<file path="src/rtl/anton_neopixel_scheduler.sv">
// anton_neopixel_scheduler: queues pixel writes from a host port (and optionally
// a whole-strip fill engine) and drains them to a NeoPixel driver only while the
// driver sits in its reset/latch window, so a frame is never altered mid-transmission.
// Optional feature macro: FILL_ENGINE_EN adds the fill FSM and host/fill round-robin.
// Queue entries are {address, colour}; colour format is RRRBBBGG.

module anton_neopixel_scheduler #(
    parameter int PIXELS_MAX = 5,
    parameter int FIFO_DEPTH = 4,
    parameter int FIFO_BITS  = 2
) (
    input  logic                 clk10mhz_i,
    input  logic                 resetN_i,
    input  logic                 hostValid_i,
    output logic                 hostReady_o,
    input  logic [7:0]           hostAddr_i,
    input  logic [7:0]           hostData_i,
    input  logic                 fillStart_i,
    input  logic [7:0]           fillData_i,
    output logic                 fillBusy_o,
    input  logic                 neoState_i,
    output logic [7:0]           busAddr_o,
    output logic [7:0]           busData_o,
    output logic                 busWrite_o,
    output logic [FIFO_BITS:0]   fifoLevel_o,
    output logic                 errAddr_o
);

    localparam int LVL_W   = FIFO_BITS + 1;
    localparam int ENTRY_W = 16;

    logic [ENTRY_W-1:0]   mem_q [FIFO_DEPTH];
    logic [FIFO_BITS-1:0] wrPtr_q, wrPtr_d;
    logic [FIFO_BITS-1:0] rdPtr_q, rdPtr_d;
    logic [LVL_W-1:0]     level_q, level_d;
    logic                 busWrite_q, busWrite_d;
    logic [7:0]           busAddr_q, busAddr_d;
    logic [7:0]           busData_q, busData_d;
    logic                 errAddr_q, errAddr_d;

    logic                 full;
    logic                 empty;
    logic                 addrOk;
    logic                 hostXfer;
    logic                 pushEn;
    logic                 popEn;
    logic                 fillGrant;
    logic                 hostTurnOk;
    logic [ENTRY_W-1:0]   fillEntry;
    logic [ENTRY_W-1:0]   pushEntry;
    logic [ENTRY_W-1:0]   popEntry;

    assign full        = (level_q == LVL_W'(FIFO_DEPTH));
    assign empty       = (level_q == '0);
    assign addrOk      = (hostAddr_i < 8'(PIXELS_MAX));

    // The host is offered a slot whenever there is room and it is the host's turn;
    // an out-of-range address still handshakes but is dropped instead of queued.
    assign hostReady_o = resetN_i && !full && hostTurnOk;
    assign hostXfer    = hostValid_i && hostReady_o;
    assign pushEn      = (hostXfer && addrOk) || fillGrant;
    assign pushEntry   = fillGrant ? fillEntry : {hostAddr_i, hostData_i};

    // Draining is only allowed while the driver is latching.
    assign popEn       = neoState_i && !empty;
    assign popEntry    = mem_q[rdPtr_q];

`ifdef FILL_ENGINE_EN
    typedef enum logic {
        FILL_IDLE = 1'b0,
        FILL_RUN  = 1'b1
    } fillState_t;

    fillState_t fillState_q, fillState_d;
    logic [7:0] fillIdx_q, fillIdx_d;
    logic [7:0] fillColour_q, fillColour_d;
    logic       hostTurn_q, hostTurn_d;
    logic       fillReq;

    assign fillReq    = (fillState_q == FILL_RUN);
    assign hostTurnOk = !fillReq || hostTurn_q;
    assign fillGrant  = fillReq && resetN_i && !full && !hostXfer;
    assign fillEntry  = {fillIdx_q, fillColour_q};
    assign fillBusy_o = fillReq;

    // Fill engine state and round-robin pointer; the host owns the first contended slot.
    always_ff @(posedge clk10mhz_i) begin
        if (!resetN_i) begin
            fillState_q  <= FILL_IDLE;
            fillIdx_q    <= '0;
            fillColour_q <= '0;
            hostTurn_q   <= 1'b1;
        end else begin
            fillState_q  <= fillState_d;
            fillIdx_q    <= fillIdx_d;
            fillColour_q <= fillColour_d;
            hostTurn_q   <= hostTurn_d;
        end
    end

    // Fill sequencing plus turn flip whenever host and fill actually competed.
    always_comb begin
        fillState_d  = fillState_q;
        fillIdx_d    = fillIdx_q;
        fillColour_d = fillColour_q;
        hostTurn_d   = hostTurn_q;
        case (fillState_q)
            FILL_IDLE: begin
                if (fillStart_i) begin
                    fillColour_d = fillData_i;
                    fillIdx_d    = '0;
                    fillState_d  = FILL_RUN;
                end
            end
            FILL_RUN: begin
                if (fillGrant) begin
                    fillIdx_d = fillIdx_q + 8'd1;
                    if (fillIdx_q == 8'(PIXELS_MAX - 1)) begin
                        fillState_d = FILL_IDLE;
                    end
                end
            end
            default: fillState_d = FILL_IDLE;
        endcase
        if (fillReq && hostValid_i && !full) begin
            hostTurn_d = !hostTurn_q;
        end
    end
`else
    logic unusedFill;

    assign unusedFill = fillStart_i ^ (^fillData_i);
    assign hostTurnOk = 1'b1;
    assign fillGrant  = 1'b0;
    assign fillEntry  = '0;
    assign fillBusy_o = 1'b0;
`endif

    // Queue pointer and occupancy bookkeeping; pointers wrap naturally at FIFO_DEPTH.
    always_comb begin
        wrPtr_d = wrPtr_q;
        rdPtr_d = rdPtr_q;
        if (pushEn) begin
            wrPtr_d = wrPtr_q + FIFO_BITS'(1);
        end
        if (popEn) begin
            rdPtr_d = rdPtr_q + FIFO_BITS'(1);
        end
        level_d = level_q + LVL_W'(pushEn) - LVL_W'(popEn);
    end

    // Driver-side outputs: a pop becomes a write strobe one cycle later, data held otherwise.
    always_comb begin
        busWrite_d = popEn;
        busAddr_d  = busAddr_q;
        busData_d  = busData_q;
        if (popEn) begin
            busAddr_d = popEntry[15:8];
            busData_d = popEntry[7:0];
        end
        errAddr_d = hostXfer && !addrOk;
    end

    // Control registers, all cleared by the synchronous reset.
    always_ff @(posedge clk10mhz_i) begin
        if (!resetN_i) begin
            wrPtr_q    <= '0;
            rdPtr_q    <= '0;
            level_q    <= '0;
            busWrite_q <= 1'b0;
            busAddr_q  <= '0;
            busData_q  <= '0;
            errAddr_q  <= 1'b0;
        end else begin
            wrPtr_q    <= wrPtr_d;
            rdPtr_q    <= rdPtr_d;
            level_q    <= level_d;
            busWrite_q <= busWrite_d;
            busAddr_q  <= busAddr_d;
            busData_q  <= busData_d;
            errAddr_q  <= errAddr_d;
        end
    end

    // Queue storage; stale contents are harmless because the pointers define validity.
    always_ff @(posedge clk10mhz_i) begin
        if (pushEn) begin
            mem_q[wrPtr_q] <= pushEntry;
        end
    end

    assign busWrite_o  = busWrite_q;
    assign busAddr_o   = busAddr_q;
    assign busData_o   = busData_q;
    assign errAddr_o   = errAddr_q;
    assign fifoLevel_o = level_q;

endmodule

</file>
<file path="config.mk">
export PLATFORM = asap7
export DESIGN_NAME = anton_neopixel_scheduler
export DESIGN_NICKNAME = d
export VERILOG_FILES = /design/src/rtl/anton_neopixel_scheduler.sv
export SDC_FILE = /design/constraint.sdc
export NUM_CORES = 1
export LEC_CHECK = 0
export BUFFER_PORTS_ARGS = -buffer_cell BUFx2_ASAP7_75t_R
export CAP_MARGIN = 10
export CORE_ASPECT_RATIO = 0.6
export CORE_MARGIN = 3
export CORE_UTILIZATION = 45
export CORNER = TC
export DETAILED_ROUTE_END_ITERATION = 16
export GPL_TIMING_DRIVEN = 0
export HOLD_SLACK_MARGIN = 15.0
export PLACE_DENSITY = 0.68
export SKIP_CTS_REPAIR_TIMING = 1
export SYNTH_ARGS = -nofsm -noshare
export SYNTH_HDL_FRONTEND = slang
export SYNTH_SLANG_ARGS = --single-unit
</file>
<file path="constraint.sdc">
# times in ps, capacitances in fF
create_clock -name clk10mhz_i -period 360 [get_ports clk10mhz_i]
set_input_delay 72 -clock clk10mhz_i [delete_from_list [all_inputs] [get_ports clk10mhz_i]]
set_output_delay 72 -clock clk10mhz_i [all_outputs]
set_load 2 [all_outputs]
</file>
==> impl_metrics.json, run 1 <==
{
  "cts_tree": "done",
  "htreeDepth": 3,
  "internal_power_w": 0.000565,
  "synth_flop_cell": "DFFHQNx1",
  "dpl.hpwl_um": 1050,
  "async_reset_ff_share_pct": 0,
  "r2r_start": "fifoLevel_o[0]",
  "comb_power_share_pct": 33.8,
  "io_buffers": 41,
  "critPathMaxStageDelay_ps": 51,
  "worstSetupPathType": "reg -> reg",
  "max_freq_mhz": 2850,
  "dieArea_um2": 309,
  "dp_cells": 573,
  "placed_area_um2": 63.9,
  "synth_top_area_share_pct": 44.0,
  "outcome": "finished, final reports clean",
  "vdd_drop_max_mv": 3.53,
  "drive_above_1_share_pct": 40.4,
  "io_pins": 52,
  "end_kind": "flip-flop",
  "p_sw_share_pct": 31.5,
  "min_to": "busWrite_o",
  "hold_viol_final": 0,
  "yosysMostFrequentCell": "DFFHQNx1",
  "hold_path.startpoint": "neoState_i",
  "core.rowCount": 31,
  "syn-num-nets": 500,
  "route.detailed.drc": 0,
  "netSwitchingPower_w": 0.000260,
  "globalplace.congestion": 0.568,
  "finClkSkew_ps": 4.82,
  "area.growth.synth_to_final_pct": 11.2,
  "holdCritPathClass": "in -> reg",
  "initial_core_util_pct": 47.9,
  "multiInputGateArea_um2": 26.6,
  "fp.dieH_um": 14.9,
  "drt_iter0_drc": 123,
  "synth.distinct_cells": 28,
  "totalWireLength_um": 1400,
  "clock_latency_ps": 65,
  "synthCells": 470,
  "dr.pass1.iters": 3,
  "synth_area_leaders": "DFFHQNx1, OA211x2, OA21x2, INVx1, NAND2x1",
  "track_usage_pct": 5.38,
  "grt_pass1_vias": 3882,
  "ys_warn_count": 1,
  "synth_seq_area_share_pct": 44.0,
  "setup.worst_path.start": "fifoLevel_o[0]",
  "ant_nets": 0,
  "power_frac_seq_pct": 43.5,
  "worst_pin_slew_ps": 81.2,
  "worst_setup_path_start_kind": "flip-flop",
  "synth_seq_cells": 89,
  "synth_top_cell_by_area": "DFFHQNx1",
  "finalCritPeriodShare_pct": 97.4,
  "core_area_um2": 123,
  "cts.sinks": 89,
  "r2r-end": "fifoLevel_o[2]",
  "grt_pass1_wl_um": 2110,
  "avgRoutedWirePerCell_um": 2.39,
  "rsz0062_at_grt": "no",
  "fill_cells": 679,
  "die_w_um": 20.8,
  "r2r_cells": 10,
  "stdcell_area_um2": 65.6,
  "cellPowerDensity_nw_per_um2": 12600,
  "via_count": 4408,
  "syn_area_um2": 59.0,
  "synth_area_per_cell_um2": 0.126,
  "drv_cap": 0,
  "power_w": 0.000826,
  "num_antenna_cells": 0,
  "p_leak_nw": 64.3,
  "whs_ps": 30.3,
  "crit_chain": "BUFx2, NAND2x1, OA211x2, BUFx2, AND3x1, OAI21x1, FAx1, XNOR2x2, XNOR2x2, AND2x2",
  "critPathArrivalTime_ps": 404,
  "dr_wl_m3_um": 555,
  "clock_tree.buffer_depth": 2,
  "fin_nets": 550,
  "cpMaxStageDelayCell": "DFFHQNx1",
  "grt_overflow": 0,
  "m4_length_um": 234,
  "period_minus_slack_ps": 351,
  "ys_top_cells_by_count": "DFFHQNx1, INVx1, OA211x2",
  "hold_depth": 2,
  "wl_m2_um": 575,
  "grt_max_degree": 15,
  "setup_viol": 0,
  "final_cells": 587,
  "final_max_slew_viol_count": 0,
  "crit_required_ps": 414,
  "cts_inserted_buffers": 9,
  "r2r_slack_ps": 9,
  "seq_area_um2": 26.0,
  "clk_pin_slew_ps": 28,
  "cts_root_buf": "BUFx4",
  "clkPwrFrac_pct": 22.7,
  "slew_headroom_pct": 74.6,
  "viasPerCell": 7.51,
  "critical_path_peak_fanout": 10
}
[cell type report]
type,count,share of cell area [%]
tie,1,0.0666
sequential,89,39.5
clock buffer,13,2.47
timing repair buffer,41,4.55
inverter,81,5.40
tap,62,2.75
clock inverter,3,0.378
buffer,37,4.40
multi-input combinational,260,40.4
[sequential cells by signal (all words and copies together) (netlist names)]
register,flops
fifoLevel_o,3
rdPtr_q,2
mem_q,64
busWrite_o,1
busAddr_o,8
errAddr_o,1
wrPtr_q,2
busData_o,8
[how the worst max path moves through the flow]
stage	slack, ps	endpoint
3_5_place_dp	-36	fifoLevel_o[2]
5_1_grt	3	fifoLevel_o[2]
2_1_floorplan	3	fifoLevel_o[2]
4_1_cts	-9	fifoLevel_o[2]
3_3_place_gp	-37	fifoLevel_o[2]
6_report	9	fifoLevel_o[2]
[routing by layer]
| layer | track usage (%) | vias up | share of wire (%) |
|---|---|---|---|
| M1 | - | 1678 | - |
| M2 | 13.6 | 2366 | 41 |
| M3 | 8.46 | 338 | 40 |
| M4 | 3.10 | 26 | 17 |
| M5 | 1.26 | 0 | 2.4 |
| M6 | 0 | 0 | 0 |
| M7 | 0 | - | 0 |
[critical path: cells and delay by family (launching register included)]
kind | cells | cell delay [ps]
simple gates | 3 | 70
buf+inv | 2 | 69
xor+xnor | 2 | 69
compound gates | 2 | 52
flops | 1 | 51
fa+ha+maj | 1 | 26
[cell families after synthesis]
kind of cell,synth area share (%)
fa+ha+maj,0.346
buf+inv,11.1
flops,44.0
xor+xnor,1.09
simple gates,23.3
compound gates,20.1
other cells,0.0741
[cell usage in the layout, fill, tap and decap left out, types with 9 or more instances in the layout]
| master | instances |
|---|---|
| AO21x1 | 18 |
| BUFx2 | 75 |
| OA211x2 | 42 |
| OR3x1 | 12 |
| BUFx4 | 9 |
| OA21x2 | 41 |
| NOR2x1 | 16 |
| AND4x1 | 15 |
| NAND2x1 | 35 |
| AND2x2 | 21 |
| INVx1 | 81 |
| DFFHQNx1 | 89 |
| AND5x1 | 12 |
| OR4x1 | 24 |
[power by group through the flow]
stage	sequential [W]	combinational [W]	clock [W]
6_report	0.000359	0.000279	0.000187
2_1_floorplan	0.000371	0.000220	0
4_1_cts	0.000359	0.000281	0.000188
5_1_grt	0.000361	0.000295	0.000197
3_3_place_gp	0.000372	0.000279	0
3_5_place_dp	0.000372	0.000281	0
[per-stage QoR]
| stage | utilization (%) | worst slack (ps) | setup TNS (ps) |
|---|---|---|---|
| 2_1_floorplan | - | 2.62 | 0 |
| 3_3_place_gp | 51.8 | -36.6 | -36.6 |
| 3_5_place_dp | 51.8 | -36.0 | -36.0 |
| 4_1_cts | 53.3 | -8.51 | -8.51 |
| 5_1_grt | 53.2 | 2.85 | 0 |
| 6_report | 53.2 | 9.27 | 0 |
No activity file was read; power rests on OpenSTA's default activity.
==> run 2, diff against run 1 <==
--- a/config.mk
+++ b/config.mk
@@ -7,14 +7,17 @@
 export LEC_CHECK = 0
 export BUFFER_PORTS_ARGS = -buffer_cell BUFx2_ASAP7_75t_R
 export CAP_MARGIN = 10
+export CELL_PAD_IN_SITES_DETAIL_PLACEMENT = 0
+export CELL_PAD_IN_SITES_GLOBAL_PLACEMENT = 1
 export CORE_ASPECT_RATIO = 0.6
 export CORE_MARGIN = 3
-export CORE_UTILIZATION = 45
+export CORE_UTILIZATION = 42
 export CORNER = TC
 export DETAILED_ROUTE_END_ITERATION = 16
 export GPL_TIMING_DRIVEN = 0
 export HOLD_SLACK_MARGIN = 15.0
-export PLACE_DENSITY = 0.68
+export PLACE_DENSITY_LB_ADDON = 0.1
+export RECOVER_POWER = 50
 export SKIP_CTS_REPAIR_TIMING = 1
 export SYNTH_ARGS = -nofsm -noshare
 export SYNTH_HDL_FRONTEND = slang
==> run 2 against run 1 <==
Effect of this change:
- worst hold slack better by 0.60 ps
- critical endpoint unchanged
- combinational power about the same
- sequential power about the same
- die area up 4.6%
- clock power is 5% lower
- critical path depth fell by 1
- utilization shrank 5.1 points
- clock skew rose by 0.50 ps
- via count decreased by 2.3%
- worst setup slack better by 8.6 ps
- critical path type unchanged
==> impl_metrics.json, run 2 (synthesized netlist as in run 1, its figures left out) <==
{
  "crit_chain": "BUFx2, AND2x2, AO211x2, OA21x2, OAI21x1, FAx1, XNOR2x2, XNOR2x2, AND2x2",
  "track_usage_pct": 5.48,
  "cts_root_buf": "BUFx4",
  "grt_pass1_wl_um": 2200,
  "initial_core_util_pct": 43.4,
  "drv_cap": 0,
  "area.growth.synth_to_final_pct": 11.0,
  "final_max_slew_viol_count": 0,
  "io_buffers": 41,
  "cts_inserted_buffers": 9,
  "dr_wl_m3_um": 583,
  "critPathMaxStageDelay_ps": 54,
  "drt_iter0_drc": 147,
  "htreeDepth": 3,
  "finClkSkew_ps": 5.31,
  "vdd_drop_max_mv": 4.00,
  "m4_length_um": 137,
  "fin_nets": 549,
  "whs_ps": 30.9,
  "grt_pass1_vias": 3796,
  "drive_above_1_share_pct": 40.1,
  "avgRoutedWirePerCell_um": 2.48,
  "final_cell_mix": "DFFHQNx1, INVx1, BUFx2",
  "top_register": "mem_q",
  "dieArea_um2": 324,
  "cts_tree": "done",
  "rsz0062_at_grt": "no",
  "period_minus_slack_ps": 342,
  "totalWireLength_um": 1470,
  "via_count": 4305,
  "worst_pin_slew_ps": 90.8,
  "num_antenna_cells": 0,
  "largest_reg_flops": 64,
  "crit_required_ps": 414,
  "p_leak_nw": 64.0,
  "setup_ws_ps": 17.9,
  "route.detailed.drc": 0,
  "clk_pin_slew_ps": 27,
  "end_kind": "flip-flop",
  "worstSetupPathType": "reg -> reg",
  "dr.pass1.iters": 4,
  "holdCritPathClass": "in -> reg",
  "final_util_pct": 48.1,
  "final_common_cell": "DFFHQNx1",
  "finalCritPeriodShare_pct": 95.0,
  "setup_tns_ps": 0,
  "fp.dieH_um": 15.2,
  "final_cells": 590,
  "core_area_um2": 136,
  "ant_nets": 0,
  "cellPowerDensity_nw_per_um2": 12400,
  "cts.sinks": 89,
  "critical_path_peak_fanout": 18,
  "max_freq_mhz": 2920,
  "dp_cells": 577,
  "r2r_cells": 9,
  "hold_depth": 2,
  "place_ws_ps": -41.0,
  "path_buf_inv": 1,
  "grt_max_degree": 14,
  "dpl.hpwl_um": 1090,
  "cpMaxStageDelayCell": "AO211x2",
  "slew_headroom_pct": 71.6,
  "clock_latency_ps": 65,
  "hold_viol_final": 0,
  "viasPerCell": 7.30,
  "globalplace.congestion": 0.563,
  "io_pins": 52,
  "cp.depth": 9,
  "setup_viol": 0,
  "crit_family": "compound AO/OA/AOI/OAI gates",
  "die_w_um": 21.3,
  "clock_tree.buffer_depth": 2,
  "critPathArrivalTime_ps": 396,
  "grt_overflow": 0,
  "outcome": "finished, final reports clean",
  "worst_setup_path_start_kind": "flip-flop",
  "core.rowCount": 33,
  "wl_m2_um": 713
}
-- run 2: changes by cell type in the layout (fill, tap and decap cells not counted) --
cell    before  now
BUFx24       1    0
OR4x2        1    0
INVx5        1    0
OR4x1       24   25
INVx3        2    1
BUFx10       0    2
-- run 2: path summary, 6_finish.rpt --
path	start	to	slack (ps)
max reg2reg	fifoLevel_o[0]	fifoLevel_o[2]	18
min reg2reg	mem_q[1][14]	mem_q[1][14]	55
min	neoState_i	busWrite_o	31
max	fifoLevel_o[0]	fifoLevel_o[2]	18
-- run 2: final cells by class --
type | instances | area, µm²
Tie cell | 1 | 0.0437
Fill cell | 756 | 70.6
Sequential cell | 89 | 26.0
Timing Repair Buffer | 41 | 2.99
Clock buffer | 15 | 1.66
Buffer | 36 | 2.81
Clock inverter | 1 | 0.0729
Tap cell | 66 | 1.92
Inverter | 81 | 3.54
Multi-Input combinational cell | 260 | 26.5
-- run 2: through the flow --
step,instance area [µm²],total power (W)
5_1_grt,65.5,0.000844
3_3_place_gp,64.0,0.000653
6_report,65.5,0.000816
2_1_floorplan,59.1,0.000591
3_5_place_dp,64.0,0.000655
4_1_cts,65.7,0.000821
-- run 2: power by group --
group	leakage [nW]	internal, W	switching, W
registers	19.5	0.000343	0.0000154
logic	42.3	0.000135	0.000145
clock network	2.11	0.0000825	0.0000950
-- run 2: layer usage --
layer,GRT usage [%],share of wire [%]
M4,2.18,9.3
M2,14.6,49
M7,0,0
M3,8.84,40
M5,1.08,2.1
M6,0,0
==> run 3, diff against run 2 <==
--- a/config.mk
+++ b/config.mk
@@ -17,7 +17,7 @@
 export GPL_TIMING_DRIVEN = 0
 export HOLD_SLACK_MARGIN = 15.0
 export PLACE_DENSITY_LB_ADDON = 0.1
-export RECOVER_POWER = 50
+export RECOVER_POWER = 25
 export SKIP_CTS_REPAIR_TIMING = 1
 export SYNTH_ARGS = -nofsm -noshare
 export SYNTH_HDL_FRONTEND = slang
==> run 3 against run 2 <==
Effect of this change:
- routed wire length about the same
- sequential share of layout area about the same
- die area unchanged
- global-route usage unchanged
- count of clock-buffer cells in the layout unchanged
==> impl_metrics.json, run 3 (synthesized netlist as in run 1, its figures left out) <==
{
  "track_usage_pct": 5.48,
  "drt_iter0_drc": 159,
  "grt_max_degree": 14,
  "period_minus_slack_ps": 342,
  "fin_nets": 549,
  "htreeDepth": 3,
  "via_count": 4304,
  "area.growth.synth_to_final_pct": 11.0,
  "viasPerCell": 7.29,
  "final_cell_mix": "DFFHQNx1, INVx1, BUFx2",
  "vdd_drop_max_mv": 4.00,
  "critPathArrivalTime_ps": 396,
  "end_kind": "flip-flop",
  "top_register": "mem_q",
  "clk_pin_slew_ps": 27,
  "ant_nets": 0,
  "setup_ws_ps": 18.0,
  "seq_area_um2": 26.0,
  "core_area_um2": 136,
  "setup_tns_ps": 0,
  "final_max_slew_viol_count": 0,
  "multiInputGateArea_um2": 26.6,
  "largest_reg_flops": 64,
  "setup_viol": 0,
  "clock_tree.buffer_depth": 2,
  "p_leak_nw": 64.0,
  "core.rowCount": 33,
  "worst_setup_path_start_kind": "flip-flop",
  "whs_ps": 30.7,
  "cts_inserted_buffers": 9,
  "io_pins": 52,
  "grt_overflow": 0,
  "dieArea_um2": 324,
  "finClkSkew_ps": 5.96,
  "route.detailed.drc": 0,
  "io_buffers": 41,
  "globalplace.congestion": 0.563,
  "die_w_um": 21.3,
  "hold_viol_final": 0,
  "clock_latency_ps": 66,
  "cts.sinks": 89,
  "drv_cap": 0,
  "worstSetupPathType": "reg -> reg",
  "rsz0062_at_grt": "no",
  "cellPowerDensity_nw_per_um2": 12400,
  "drive_above_1_share_pct": 40.3,
  "crit_required_ps": 414,
  "max_freq_mhz": 2920,
  "holdCritPathClass": "in -> reg",
  "fill_cells": 755,
  "outcome": "finished, final reports clean",
  "worst_pin_slew_ps": 89.2,
  "grt_pass1_vias": 3796,
  "finalCritPeriodShare_pct": 95.0,
  "dpl.hpwl_um": 1090,
  "num_antenna_cells": 0,
  "dr.pass1.iters": 4,
  "final_util_pct": 48.1,
  "avgRoutedWirePerCell_um": 2.49,
  "totalWireLength_um": 1470,
  "grt_pass1_wl_um": 2200,
  "critical_path_peak_fanout": 18,
  "cts_tree": "done",
  "slew_headroom_pct": 72.1,
  "initial_core_util_pct": 43.4,
  "fp.dieH_um": 15.2,
  "place_ws_ps": -41.0,
  "power_w": 0.000816,
  "cts_root_buf": "BUFx4",
  "final_common_cell": "DFFHQNx1"
}
==> run 3: layout make-up <==
type / instances / share of cell area [%]
clock buffers: 15 / 2.54
flip-flops and latches: 89 / 39.6
multi-input cells: 260 / 40.5
tie cells: 1 / 0.0667
plain buffers: 36 / 4.29
clock inverters: 1 / 0.111
well taps: 66 / 2.94
inverters: 81 / 5.40
repair buffers: 41 / 4.56
==> run 3: where the power goes <==
part / internal, W / leakage (nW) / total, W / switching, W
combinational: 0.000135 / 42.4 / 0.000279 / 0.000145
clock: 0.0000825 / 2.11 / 0.000178 / 0.0000953
sequential: 0.000343 / 19.5 / 0.000359 / 0.0000153
total: 0.000560 / 64.0 / 0.000816 / 0.000255
==> run 3: metal layers <==
| layer | global-route usage (%) | wire length [µm] | vias up |
|---|---|---|---|
| M1 | - | - | 1676 |
| M2 | 14.6 | 706 | 2368 |
| M3 | 8.84 | 588 | 231 |
| M4 | 2.18 | 143 | 29 |
| M5 | 1.08 | 29 | 0 |
| M6 | 0 | 0 | 0 |
| M7 | 0 | 0 | - |
==> run 3: worst max-delay path, cell delays in order, from the launching register on <==
cell	delay (ps)
DFFHQNx1	52
BUFx2	29
AND2x2	23
AO211x2	54
OA21x2	43
OAI21x1	13
FAx1	26
XNOR2x2	41
XNOR2x2	28
AND2x2	19
==> run 3: through the flow <==
stage               std cells  area, µm²
finish                    590       65.6
global route              590       65.6
CTS                       593       65.7
detailed placement        577       64.0
global placement          577       64.0
floorplan                 470       59.1
==> run 3: path summary, 6_finish.rpt <==
kind                     to  slack (ps)            from  cells past startpoint
min              busWrite_o          31      neoState_i                      2
max reg2reg  fifoLevel_o[2]          18  fifoLevel_o[0]                      9
min reg2reg    mem_q[1][14]          55    mem_q[1][14]                      1
max          fifoLevel_o[2]          18  fifoLevel_o[0]                      9
